### src/rtl/rs_multi_issue.sv
// Multi-issue reservation station: age-ordered collapsing queue that issues up to
// NUM_PE packets per cycle, preferring entries tagged for the current replay iteration.
module rs_multi_issue #(
  parameter int ENTRIES     = 8,
  parameter int NUM_PE      = 4,
  parameter int PKT_W       = 14,
  parameter int ITER_LSB    = 7,
  parameter int ITER_W      = 3,
  parameter int BANK_STRICT = 1
) (
  input  logic                                       clk,
  input  logic                                       reset,
  input  logic                                       flush,
  input  logic                                       in_valid,
  input  logic [PKT_W-1:0]                           in_packet,
  output logic                                       in_ready,
  input  logic [(ITER_W > 1 ? $clog2(ITER_W) : 1)-1:0] replay_iter,
  input  logic [NUM_PE-1:0]                          pe_idle,
  input  logic [NUM_PE-1:0]                          bank_busy,
  output logic [NUM_PE-1:0]                          dp_valid,
  output logic [NUM_PE*PKT_W-1:0]                    dp_packet,
  output logic [$clog2(ENTRIES+1)-1:0]               count,
  output logic                                       rs_empty,
  output logic                                       rs_full
);

  localparam int CNT_W = $clog2(ENTRIES + 1);
  localparam int MAXR  = (ENTRIES > NUM_PE) ? ENTRIES : NUM_PE;
  localparam int RK_W  = $clog2(MAXR + 1);

  logic [PKT_W-1:0] r_slot [ENTRIES];
  logic [CNT_W-1:0] r_count;

  logic [PKT_W-1:0]  w_slot_next [ENTRIES];
  logic [CNT_W-1:0]  w_count_next;
  logic [CNT_W-1:0]  w_issued;
  logic [CNT_W-1:0]  w_wr_idx;
  logic [ENTRIES-1:0] w_valid;
  logic [ENTRIES-1:0] w_match;
  logic [ENTRIES-1:0] w_cand;
  logic [ENTRIES-1:0] w_issue;
  logic [NUM_PE-1:0] w_elig;
  logic [RK_W-1:0]   w_c_rank [ENTRIES];
  logic [RK_W-1:0]   w_e_rank [NUM_PE];
  logic [CNT_W-1:0]  w_s_rank [ENTRIES];
  logic [RK_W-1:0]   w_cn;
  logic [RK_W-1:0]   w_en;
  logic [CNT_W-1:0]  w_sn;
  logic              w_accept;

  assign w_elig   = (BANK_STRICT != 0) ? (pe_idle & {NUM_PE{~|bank_busy}})
                                       : (pe_idle & ~bank_busy);
  // Reset cycle reports ready (matching the post-reset state) but never writes.
  assign in_ready = reset | (~flush & (r_count < CNT_W'(ENTRIES)));
  assign w_accept = in_valid & in_ready & ~reset & ~flush;
  assign count    = r_count;
  assign rs_empty = (r_count == '0);
  assign rs_full  = (r_count == CNT_W'(ENTRIES));

  always_comb begin
    w_cn         = '0;
    w_en         = '0;
    w_sn         = '0;
    w_issued     = '0;
    w_issue      = '0;
    dp_valid     = '0;
    dp_packet    = '0;

    // Shifting a one past the mask width yields no match for out-of-range iterations.
    for (int unsigned i = 0; i < ENTRIES; i++) begin
      w_valid[i] = (CNT_W'(i) < r_count);
      w_match[i] = w_valid[i] &
                   (|(r_slot[i][ITER_LSB +: ITER_W] & (ITER_W'(1) << replay_iter)));
    end
    w_cand = (|w_match) ? w_match : w_valid;

    for (int unsigned i = 0; i < ENTRIES; i++) begin
      w_c_rank[i] = w_cn;
      if (w_cand[i]) w_cn = w_cn + RK_W'(1);
    end
    for (int unsigned j = 0; j < NUM_PE; j++) begin
      w_e_rank[j] = w_en;
      if (w_elig[j]) w_en = w_en + RK_W'(1);
    end

    // n-th candidate pairs with n-th eligible PE; unmatched ranks simply drop out.
    if (!reset && !flush) begin
      for (int unsigned i = 0; i < ENTRIES; i++) begin
        for (int unsigned j = 0; j < NUM_PE; j++) begin
          if (w_cand[i] && w_elig[j] && (w_c_rank[i] == w_e_rank[j])) begin
            dp_valid[j]                  = 1'b1;
            dp_packet[j*PKT_W +: PKT_W]  = r_slot[i];
            w_issue[i]                   = 1'b1;
          end
        end
      end
    end

    for (int unsigned i = 0; i < ENTRIES; i++) begin
      w_s_rank[i] = w_sn;
      if (w_valid[i] && !w_issue[i]) w_sn = w_sn + CNT_W'(1);
      if (w_issue[i]) w_issued = w_issued + CNT_W'(1);
    end

    w_wr_idx = r_count - w_issued;
    for (int unsigned d = 0; d < ENTRIES; d++) begin
      w_slot_next[d] = '0;
      for (int unsigned i = 0; i < ENTRIES; i++) begin
        if (w_valid[i] && !w_issue[i] && (w_s_rank[i] == CNT_W'(d)))
          w_slot_next[d] = r_slot[i];
      end
      if (w_accept && (CNT_W'(d) == w_wr_idx))
        w_slot_next[d] = in_packet;
    end
    w_count_next = w_wr_idx + CNT_W'(w_accept);
  end

  always_ff @(posedge clk) begin
    if (reset || flush) begin
      r_count <= '0;
      for (int unsigned d = 0; d < ENTRIES; d++) r_slot[d] <= '0;
    end else begin
      r_count <= w_count_next;
      for (int unsigned d = 0; d < ENTRIES; d++) r_slot[d] <= w_slot_next[d];
    end
  end

endmodule

### config.mk
export PLATFORM = asap7
export DESIGN_NAME = rs_multi_issue
export DESIGN_NICKNAME = d
export VERILOG_FILES = /design/src/rtl/rs_multi_issue.sv
export SDC_FILE = /design/constraint.sdc
export NUM_CORES = 1
export LEC_CHECK = 0
export ABC_CLOCK_PERIOD_IN_PS = 3740
export BUFFER_PORTS_ARGS = -buffer_cell BUFx4_ASAP7_75t_R
export CAP_MARGIN = 20
export CORE_AREA = 1 1 26.5 26.7
export CORNER = WC
export DETAILED_ROUTE_END_ITERATION = 8
export DIE_AREA = 0 0 27.5 27.7
export SETUP_SLACK_MARGIN = 2.0
export SLEW_MARGIN = 30
export SYNTH_ARGS = -nofsm -noshare
export SYNTH_HDL_FRONTEND = slang
export SYNTH_SLANG_ARGS = --single-unit
### constraint.sdc
# times in ps, capacitances in fF
create_clock -name clk -period 3740 [get_ports clk]
set_clock_uncertainty 10 [all_clocks]
set_input_delay 187 -clock clk [delete_from_list [all_inputs] [get_ports clk]]
set_output_delay 187 -clock clk [all_outputs]
set_load 2 [all_outputs]
Word-level counts from Yosys, hierarchy flattened
Memories as Yosys holds them, arrays and structs flattened.
Index checks and enable logic that the tools add are counted.
{"block": "classes", "n_addsub": 23, "n_lt_le_gt_ge": 9, "n_eq_ne": 78, "shift": 1, "n_mux": 200, "bitwise_logic": 32, "n_reduce_logical": 177}
{"cell": "14-bit 2-to-1 mux", "n": 105}
{"cell": "1-bit logical AND", "n": 136}
{"cell": "4-bit by 3-bit == test with 1-bit output (second input constant)", "n": 28}
{"cell": "4-bit 2-to-1 mux", "n": 22}
{"cell": "4-bit by 1-bit adder with 4-bit output (second input constant)", "n": 21}
{"cell": "4-bit logical NOT", "n": 19}
{"cell": "4-bit == test", "n": 18}
{"cell": "1-bit 2-to-1 mux", "n": 70}
{"cell": "4-bit by 2-bit == test with 1-bit output (second input constant)", "n": 14}
{"cell": "56-bit 2-to-1 mux", "n": 1}
{"cell": "4-bit by 1-bit == test with 1-bit output (second input constant)", "n": 7}
{"cell": "3-bit AND", "n": 8}
{"cell": "3-bit OR reduction", "n": 8}
{"cell": "3-bit by 4-bit == test with 1-bit output (first input constant)", "n": 4}
{"cell": "3-bit by 4-bit < comparator with 1-bit output (first input constant)", "n": 4}
{"cell": "8-bit 2-to-1 mux", "n": 2}
{"cell": "1-bit AND", "n": 12}
{"cell": "1-bit by 4-bit == test with 1-bit output", "n": 3}
{"cell": "1-bit logical NOT", "n": 11}
{"cell": "1-bit bitwise OR", "n": 9}
{"cell": "2-bit by 4-bit == test with 1-bit output (first input constant)", "n": 2}
{"cell": "1-bit by 4-bit < comparator with 1-bit output (first input constant)", "n": 2}
{"cell": "2-bit by 4-bit < comparator with 1-bit output (first input constant)", "n": 2}
{"cell": "8-bit OR reduction", "n": 1}
{"cell": "other kinds (10)", "n": 11}
{"block": "word_totals", "register_bits": 4, "mem_bits_rw": 112, "input_bits": 28, "wordCells": 522, "memories": 1}
{"name": "r_slot", "words": 8, "width": 14, "rd": 8, "rd_ports_with_merged_regs": 0, "write_ports": 8, "line": "31", "text": "logic [PKT_W-1:0] r_slot [ENTRIES];"}

Depth between registers and ports, before layout
Gate-level depths: netlist of run 1.
{"block": "depth", "depth_word": 46, "depth_mapped": 33}

Least setup slack after synthesis of run 1
Ideal clock, no wire load.
{"block": "synth_path", "path_type": "input to register", "start": "input port replay_iter[0] (netlist bit)", "end": "memory r_slot[1][10]", "setup_ps": 27.6, "t_arrival_ps": 1753.1, "slack_ps": 1949.3, "cell_stages": 30, "path_cell_list": "BUFx4f -> INVx4 -> OA211x2 -> OA21x2 -> OR5x1 -> OAI21x1 -> XNOR2x2 -> XNOR2x2 -> XNOR2x2 -> AND3x1 -> NAND2x1 -> BUFx2 -> AND3x1 -> NOR2x1 -> FAx1 -> INVx1 -> XNOR2x2 -> XOR2x2 -> AND3x1 -> AOI211x1 -> BUFx3 -> FAx1 -> FAx1 -> INVx1 -> NOR2x1 -> AND4x1 -> BUFx3 -> AO21x1 -> OA211x2 -> BUFx2"}
{"element": "from (decl)", "line": "17", "text": "input logic [(ITER_W > 1 ? $clog2(ITER_W) : 1)-1:0] replay_iter,"}
{"element": "to (decl)", "line": "31"}

==> flow_summary.ini, run 1 <==
[grt]
overflow = 0
track_usage_pct = 12.51
grt_first_pass_wirelength_microns = 11570
grt_max_degree = 63
grt_pass1_vias = 17710

[logic_synthesis]
yosysTopAreaCellShare_pct = 15.06
synth_largest_area_cell = DFFHQNx1
syn_avg_cell_area_sq_um = 0.1154
yosys_warnings = 1
synth_area_leaders = DFFHQNx1, OA21x2, BUFx2
synth_area_sq_um = 224.6
syn_inst = 1947
synthArstFlopShare_pct = 0
synth.distinct_cells = 51
synthFlopType = DFFHQNx1
synthesis.nets = 1979
synth_seq_cells = 116
synth_seq_area_share_pct = 15.06

[die]
fp.dieArea_sq_um = 761.8
num_rows = 94
io_pins = 95
core-area_sq_um = 645.5
fp.dieH_microns = 27.70
dieWidth_microns = 27.50
start_util_pct = 34.79

[route]
dr_total_vias = 21310
wl_m4_microns = 1245
drtPass1Iterations = 7
wirelength_microns = 8342
route.detailed.drc = 0
drt-m2-wl_microns = 2740
viasPerCell = 10.26
drtAntennaViolNets = 0
wl_m3_microns = 3937
wl_per_cell_microns = 4.016
initialDrtViolationCount = 700

[cts]
clockBufferDepth = 2
cts_sinks = 116
cts_setup_buffers = 0
clk_latency_ps = 117
cts-root-buf = BUFx8
cts_hold_buf = 0
numCtsBuffers = 17
clkTransAtPathRegs_ps = 19
postCtsResizedCells = 0
cts_tree = done
htreeDepth = 4

[layout]
nFillCells = 3144
nets = 1860
drive_above_1_share_pct = 52.36
multi_input_area_sq_um = 164.4
final-seq-area_sq_um = 33.83
area_growth_pct = 3.259
diodes = 0
stdcell_area_sq_um = 231.9

[critical_path]
cp-endpoint = r_slot[1][10]$_SDFFE_PP0P_
critPathMaxStageDelay_ps = 115
cp_slowest_cell = INVx1
critPathMostFrequentCell = XNOR2x2
crit_type = reg -> reg
end_kind = register
r2r-start = count[3]$_SDFF_PP0_
crit_path_start = count[3]$_SDFF_PP0_
required_ps = 3833
r2r_slack_ps = 1688
reg2reg_depth = 28
regToRegEndpoint = r_slot[1][10]$_SDFFE_PP0P_
critPathMaxFanout = 27
cp.arrival_ps = 2145
start_kind = register

[timing]
fin_setup_tns_ps = 0
fin_crit_sh_pct = 54.87
fin_hold_ws_ps = 102.8
min_period_ps = 2052
clock.fmax_mhz = 487.3
worstMarginPinSlew_ps = 229.0
slew_headroom_pct = 28.45
maxSlewViolCount = 0
hold_violations = 0
rsz0062_at_grt = false
setup_viol_count_final = 0

[power]
pwr-share-comb_pct = 11.4
total_power_uw = 82.72
power.switching_uw = 20.55
power_leakage_uw = 3.661
swShare_pct = 24.84
p_seq_share_pct = 35.8
clkPwrFrac_pct = 52.8
power.density_nw_per_um2 = 356.7
ir_drop_v = 0.0003255
p_int_uw = 58.51

[worst_hold_path]
worstHoldPathType = reg -> reg

[flow_run]
maxCapViolCount = 0

[place]
dp_hpwl_microns = 5990
place_area_sq_um = 221.4
port_buffers = 94
gp_congestion = 0.6573

[outcome]
outcome = finished, final reports clean
==> power by group through the flow <==
stage / registers (uW) / logic, uW / clock network, uW
global route: 29.6 / 9.63 / 44.8
floorplan: 30.4 / 7.82 / 0
CTS: 29.6 / 9.11 / 43.6
global placement: 30.5 / 9.01 / 0
detailed placement: 30.5 / 9.10 / 0
finish: 29.6 / 9.45 / 43.7
==> per-stage QoR <==
step                std cells  utilization (%)  setup slack, ps
floorplan                1947                -             1949
global placement         2007            34.09             1645
detailed placement       2019            34.30             1608
CTS                      2051            35.43             1618
global route             2077            35.93             1643
finish                   2077            35.93             1688
==> sequential cells by signal (all words and copies together) (netlist names) <==
name,flops
r_slot,112
count,4
==> cell type report <==
type | instances | share of cell area (%)
Sequential cell | 116 | 14.58
Clock buffer | 20 | 2.458
Tap cell | 236 | 2.967
Timing Repair Buffer | 154 | 6.833
Inverter | 83 | 1.590
Clock inverter | 12 | 0.6852
Multi-Input combinational cell | 1456 | 70.88
==> critical path: cells and delay by family (launching register included) <==
kind	cells	cell delay, ps
fa+ha+maj	3	256
compound gates	7	343
xor+xnor	4	268
flops	1	96
simple gates	8	639
buf+inv	6	398
==> synthesized netlist by cell type, drive strengths merged (9+ instances only) <==
cell type	instances
OA21	323
BUF	292
NAND2	134
OA211	134
DFFHQN	116
OA222	90
INV	83
AND2	81
NOR2	78
OAI21	71
AO21	69
OR3	56
XNOR2	53
AND4	46
AND3	45
AO32	41
OR4	37
OR2	30
OA22	29
AO221	23
AOI221	18
AOI21	14
OR5	11
AND5	9
OA31	9
==> metal layers <==
| layer | share of wire (%) | global-route usage [%] |
|---|---|---|
| M2 | 33 | 27.68 |
| M4 | 15 | 4.025 |
| M6 | 0.072 | 0.008081 |
| M7 | 0.36 | 0.4035 |
| M5 | 4.6 | 4.288 |
| M3 | 47 | 24.79 |
==> cells in the final DEF, fill, tap and decap left out, drive strengths merged, types with 11 or more instances in the layout <==
cell	n
INV	93
NAND2	134
OA21	323
OR3	56
NOR2	78
OR2	30
AOI21	14
OAI21	71
OA222	90
DFFHQN	116
AO21	69
BUF	174
AO32	41
AOI221	18
OA211	134
AND3	45
AND2	81
AO221	23
XNOR2	53
OR4	37
OA22	29
AND4	46
OR5	11
==> worst min path at each step <==
| stage | slack, ps | startpoint | cells past startpoint | endpoint |
|---|---|---|---|---|
| after floorplan | 91 | r_slot[0][10]$_SDFFE_PP0P_ | 1 | r_slot[0][10]$_SDFFE_PP0P_ |
| after global placement | 100 | r_slot[0][0]$_SDFFE_PP0P_ | 1 | r_slot[0][0]$_SDFFE_PP0P_ |
| after detailed placement | 101 | r_slot[0][0]$_SDFFE_PP0P_ | 1 | r_slot[0][0]$_SDFFE_PP0P_ |
| after CTS | 103 | r_slot[0][0]$_SDFFE_PP0P_ | 1 | r_slot[0][0]$_SDFFE_PP0P_ |
| after global routing | 108 | r_slot[0][0]$_SDFFE_PP0P_ | 1 | r_slot[0][0]$_SDFFE_PP0P_ |
| final | 103 | r_slot[0][0]$_SDFFE_PP0P_ | 1 | r_slot[0][0]$_SDFFE_PP0P_ |
==> logic make-up after synthesis <==
group	synth area share [%]
compound gates	46.32
xor+xnor	4.018
fa+ha+maj	0.6556
buf+inv	11.75
flops	15.06
simple gates	22.19
Power figures use the tool's default switching activity.
==> run 2, diff against run 1 <==
--- a/config.mk
+++ b/config.mk
@@ -5,7 +5,7 @@
 export SDC_FILE = /design/constraint.sdc
 export NUM_CORES = 1
 export LEC_CHECK = 0
-export ABC_CLOCK_PERIOD_IN_PS = 3740
+export ABC_CLOCK_PERIOD_IN_PS = 1750
 export BUFFER_PORTS_ARGS = -buffer_cell BUFx4_ASAP7_75t_R
 export CAP_MARGIN = 20
 export CORE_AREA = 1 1 26.5 26.7
==> constraint.sdc (replaced) <==
# times in ps, capacitances in fF
create_clock -name clk -period 1750 [get_ports clk]
set_clock_uncertainty 10 [all_clocks]
set_input_delay 87.5 -clock clk [delete_from_list [all_inputs] [get_ports clk]]
set_output_delay 87.5 -clock clk [all_outputs]
set_load 2 [all_outputs]
==> flow_summary.ini, run 2 (same netlist as run 1, synthesis figures left out) <==
[outcome]
outcome = finished, final reports clean

[grt]
overflow = 0
grt_util_m3_pct = 24.36
grt.busiest_layer = M2
m4_usage_pct = 4.829
grt_first_pass_wirelength_microns = 11590
grt_pass1_vias = 17920
grtUsagem2_pct = 27.39
track_usage_pct = 12.58
grt_max_degree = 74

[place]
port_buffers = 94
place_inst = 2046
gp_congestion = 0.6637
dp_hpwl_microns = 6052
place_area_sq_um = 223.7

[critical_path]
cp.arrival_ps = 1787
cp_slowest_cell = DFFHQNx1
critPathMaxStageDelay_ps = 131
r2r_slack_ps = 46
start_kind = register
critPathMostFrequentCell = FAx1
crit_family = simple AND/OR/NAND/NOR gates
required_ps = 1833
critPathMaxFanout = 26
critical_path_buf_inv_count = 5
end_kind = register
crit_type = reg -> reg

[power]
ir_drop_v = 0.0006554
p_int_uw = 144.4
pwr-share-comb_pct = 8.7
p_seq_share_pct = 33.0
power_leakage_uw = 3.732
swShare_pct = 22.28
power.switching_uw = 42.48
power.density_nw_per_um2 = 814.8
clkPwrFrac_pct = 58.3

[timing]
slew_headroom_pct = 19.41
hold_violations = 0
setup_viol_count_final = 0
fin_crit_sh_pct = 97.37
min_period_ps = 1704
maxSlewViolCount = 0
worstMarginPinSlew_ps = 257.9
clock.fmax_mhz = 586.9

[cts]
cts_tree = done
cts-root-buf = BUFx8
numCtsBuffers = 17
clk_latency_ps = 117
cts_sinks = 116
clkTransAtPathRegs_ps = 19
cts_hold_buf = 0
htreeDepth = 4
clockBufferDepth = 2

[layout]
instances_no_fill = 2096
fin_util_pct = 36.25
final_common_cell = OA21x2
diodes = 0
largest_reg_flops = 112
drive_above_1_share_pct = 52.96
area_growth_pct = 4.174
mostFrequentLayoutCells = OA21x2, OA211x2, NAND2x1
stdcell_area_sq_um = 234.0
top_register = r_slot
nets = 1879

[route]
viasPerCell = 10.13
drtPass1Iterations = 7
drtAntennaViolNets = 0
wl_per_cell_microns = 3.974
route.detailed.drc = 0
wirelength_microns = 8329
initialDrtViolationCount = 635
dr_total_vias = 21230

[die]
core-area_sq_um = 645.5
io_pins = 95
num_rows = 94
dieWidth_microns = 27.50
fp.dieArea_sq_um = 761.8
start_util_pct = 34.79
fp.dieH_microns = 27.70

[worst_hold_path]
worstHoldPathType = in -> reg

[flow_run]
maxCapViolCount = 0
[run 2: cell count changes in the layout (fill, tap and decap cells not counted), sizes merged]
cell,before,now
BUF,174,200
INV,93,88
CKINVDC,2,0
[run 2: power by group through the flow]
stage	clock network [uW]	registers, uW	logic (uW)
floorplan	0	64.7	12.9
global placement	0	64.8	15.9
detailed placement	0	64.8	16.0
CTS	111	63.0	16.1
global route	113	62.9	16.9
finish	111	63.0	16.5
[run 2: per-stage QoR]
stage	power [uW]	worst slack [ps]	TNS (ps)	hold slack, ps
after global placement	80.66	60.98	0	96.23
after detailed placement	80.82	43.49	0	97.46
after global routing	193.1	-1.750	-2.375	44.42
after floorplan	77.59	43.97	0	91.36
final	190.7	46.02	0	47.90
after CTS	190.0	39.96	0	42.60
[run 2: layer usage]
metal | routed length, microns | vias up | share of wire (%)
M3 | 3862 | 2285 | 46
M1 | - | 7109 | -
M7 | 9 | - | 0.11
M4 | 1320 | 342 | 16
M5 | 436 | 13 | 5.2
M2 | 2687 | 11470 | 32
M6 | 12 | 4 | 0.14
[run 2: area by class of cell]
| type | instances | area (sq um) |
|---|---|---|
| Tap cell | 236 | 6.882 |
| Fill cell | 3099 | 411.5 |
| Clock buffer | 27 | 7.888 |
| Sequential cell | 116 | 33.83 |
| Inverter | 83 | 3.689 |
| Multi-Input combinational cell | 1456 | 164.5 |
| Timing Repair Buffer | 173 | 16.75 |
| Clock inverter | 5 | 0.4666 |
[run 2: worst reg2reg max path: cells and delay by family (launching register included)]
family | cells | stage delay (ps)
AO/OA/AOI/OAI | 6 | 295
buffers and inverters | 5 | 260
AND/OR/NAND/NOR | 9 | 556
flip-flops | 1 | 131
adder cells (fa/ha/maj) | 5 | 428
[run 2: repair_timing]
| item | in CTS | in global routing |
|---|---|---|
| gates resized for setup | 0 | 2 |
| setup buffers | 0 | 2 |
| hold endpoints to repair | 0 | 0 |
| endpoints found under the setup margin | 0 | 66 |
[run 2: path summary, 6_finish.rpt]
check,startpoint,endpoint,depth (start not counted)
max,count[3]$_SDFF_PP0_,r_slot[0][7]$_SDFFE_PP0P_,25
min,in_packet[13],r_slot[7][13]$_SDFFE_PP0P_,3
max reg2reg,count[3]$_SDFF_PP0_,r_slot[0][7]$_SDFFE_PP0P_,25
min reg2reg,r_slot[0][11]$_SDFFE_PP0P_,r_slot[0][11]$_SDFFE_PP0P_,1
==> run 3, diff against run 2 <==
--- a/config.mk
+++ b/config.mk
@@ -5,13 +5,14 @@
 export SDC_FILE = /design/constraint.sdc
 export NUM_CORES = 1
 export LEC_CHECK = 0
+export ABC_AREA = 1
 export ABC_CLOCK_PERIOD_IN_PS = 1750
 export BUFFER_PORTS_ARGS = -buffer_cell BUFx4_ASAP7_75t_R
 export CAP_MARGIN = 20
-export CORE_AREA = 1 1 26.5 26.7
+export CORE_AREA = 1 1 26.4 26.6
 export CORNER = WC
 export DETAILED_ROUTE_END_ITERATION = 8
-export DIE_AREA = 0 0 27.5 27.7
+export DIE_AREA = 0 0 27.4 27.6
 export SETUP_SLACK_MARGIN = 2.0
 export SLEW_MARGIN = 30
 export SYNTH_ARGS = -nofsm -noshare
==> flow_summary.ini, run 3 <==
[logic_synthesis]
synth_area_leaders = DFFHQNx1, AOI21x1, AO221x1
yosys_warnings = 1
synthTopCellsByCount = NAND2x1, INVx1, AOI21x1
synthArstFlopShare_pct = 0
synthFlopType = DFFHQNx1
syn_inst = 1997
synth_seq_cells = 116
yosysTopAreaCellShare_pct = 15.20
synth_seq_area_share_pct = 15.20
synthesis.nets = 2029
synth_largest_area_cell = DFFHQNx1
yosys.cell_count.top_type = NAND2x1
syn_avg_cell_area_sq_um = 0.1114
synth.distinct_cells = 41
synth_area_sq_um = 222.5

[critical_path]
required_ps = 1828
crit_family = simple AND/OR/NAND/NOR gates
end_kind = register
cp_slowest_cell = FAx1
critPathMaxStageDelay_ps = 117
cp.arrival_ps = 1750
start_kind = register
critical_path_buf_inv_count = 9
critPathMaxFanout = 15
critPathMostFrequentCell = NAND2x1
crit_type = reg -> reg

[grt]
track_usage_pct = 11.77
grt_max_degree = 90
overflow = 0
grt_first_pass_wirelength_microns = 10990
grt_pass1_vias = 18060

[route]
route.detailed.drc = 0
wl_per_cell_microns = 3.307
dr_total_vias = 20760
drtAntennaViolNets = 0
initialDrtViolationCount = 749
viasPerCell = 8.941
wirelength_microns = 7679
drtPass1Iterations = 6

[power]
swShare_pct = 22.85
power.density_nw_per_um2 = 811.9
p_seq_share_pct = 31.5
ir_drop_v = 0.0007343
p_int_uw = 150.8
power.switching_uw = 45.67
power_leakage_uw = 3.386
clkPwrFrac_pct = 59.1
pwr-share-comb_pct = 9.4

[place]
gp_congestion = 0.6626
place_inst = 2270
dp_hpwl_microns = 6101
port_buffers = 94
place_area_sq_um = 234.8

[cts]
numCtsBuffers = 17
cts_hold_buf = 0
cts_sinks = 116
clk_latency_ps = 115
clkTransAtPathRegs_ps = 19
clockBufferDepth = 2
cts_tree = done
htreeDepth = 4
cts-root-buf = BUFx8

[layout]
instances_no_fill = 2322
fin_util_pct = 38.29
largest_reg_flops = 112
nets = 2105
mostFrequentLayoutCells = NAND2x1, INVx1, AOI21x1
area_growth_pct = 10.59
drive_above_1_share_pct = 23.68
top_register = r_slot
stdcell_area_sq_um = 246.1
nFillCells = 3266
diodes = 0
final_common_cell = NAND2x1

[timing]
fin_setup_tns_ps = 0
hold_violations = 0
worstMarginPinSlew_ps = 254.2
setup_viol_count_final = 0
min_period_ps = 1672
rsz0062_at_grt = false
clock.fmax_mhz = 598.0
slew_headroom_pct = 20.57
fin_crit_sh_pct = 95.56
maxSlewViolCount = 0

[outcome]
outcome = finished, final reports clean

[die]
start_util_pct = 34.62
io_pins = 95
num_rows = 94
dieWidth_microns = 27.40
fp.dieH_microns = 27.60
fp.dieArea_sq_um = 756.2
core-area_sq_um = 642.8

[flow_run]
maxCapViolCount = 0

[worst_hold_path]
worstHoldPathType = in -> reg
==> run 3: changes by cell type after synthesis, moves of 109 or more <==
cell	change
INVx1	+152
OA21x2	-226
OA211x2	-109
BUFx2	-132
AO221x1	+119
AOI21x1	+206
AO21x1	+140
==> run 3: logic make-up (layout without fill, tap and decap cells) <==
group                      count (synthesis)  after routing  synth area share, %
buffers and inverters                    367            456                9.277
and+or+nand+nor                          622            622                27.63
adders and majority gates                  4              4               0.3669
AOI/OAI and AO/OA                        859            859                45.43
DFF                                      116            116                15.20
xor gates and xnor gates                  29             29                2.090
==> run 3: area by class of cell <==
cell class | count | area, sq um | area share [%]
Clock buffer | 25 | 8.252 | 3.353
Clock inverter | 7 | 0.8894 | 0.3614
Timing Repair Buffer | 181 | 17.07 | 6.937
Sequential cell | 116 | 33.84 | 13.75
Tap cell | 236 | 6.882 | 2.796
Inverter | 243 | 10.99 | 4.467
Multi-Input combinational cell | 1514 | 168.2 | 68.34
==> run 3: per-layer routing <==
layer,GRT usage (%),wire length [microns],up-vias
M5,2.704,277,6
M2,26.33,2563,11370
M1,-,-,7247
M7,0.07388,5,-
M6,0,4,2
M3,24.69,3822,1911
M4,3.191,1007,228
==> run 3: path summary, 6_finish.rpt <==
check | startpoint | end | depth (start not counted) | slack, ps
worst max-delay path | count[3]$_SDFF_PP0_ | r_slot[5][4]$_SDFFE_PP0P_ | 38 | 78
worst max register to register | count[3]$_SDFF_PP0_ | r_slot[5][4]$_SDFFE_PP0P_ | 38 | 78
worst min-delay path | in_packet[4] | r_slot[5][4]$_SDFFE_PP0P_ | 3 | 26
worst min register to register | r_slot[5][10]$_SDFFE_PP0P_ | r_slot[5][10]$_SDFFE_PP0P_ | 2 | 89
==> run 3: what timing repair did <==
item / 4_1_cts / 5_1_grt
setup buffers: 0 / 15
endpoints found under the setup margin: 0 / 83
gates resized for setup: 0 / 7
hold endpoints to repair: 0 / 0
==> run 3: stage by stage <==
step / total power, uW / hold slack [ps] / setup WS [ps]
after floorplan: 80.34 / 85.13 / 43.33
after global placement: 82.93 / 88.30 / 28.69
after detailed placement: 83.11 / 87.69 / 17.01
after CTS: 199.1 / 21.56 / 16.50
after global routing: 202.6 / 23.89 / 0.5795
final: 199.8 / 26.15 / 77.69
==> run 3: worst register-to-register path, delay by kind of cell (launching register included) <==
kind            cells  stage delay (ps)
simple gates       18              657
buf+inv             9              357
fa+ha+maj           4              297
compound gates      6              169
flops               1              107
xor+xnor            1               48
==> run 3: power groups by stage <==
| stage | Clock [uW] | Combinational [uW] | Sequential [uW] |
|---|---|---|---|
| after global placement | 0 | 18.2 | 64.7 |
| after detailed placement | 0 | 18.4 | 64.7 |
| after global routing | 120 | 19.4 | 62.8 |
| after CTS | 118 | 18.4 | 62.9 |
| after floorplan | 0 | 15.7 | 64.6 |
| final | 118 | 18.9 | 62.9 |
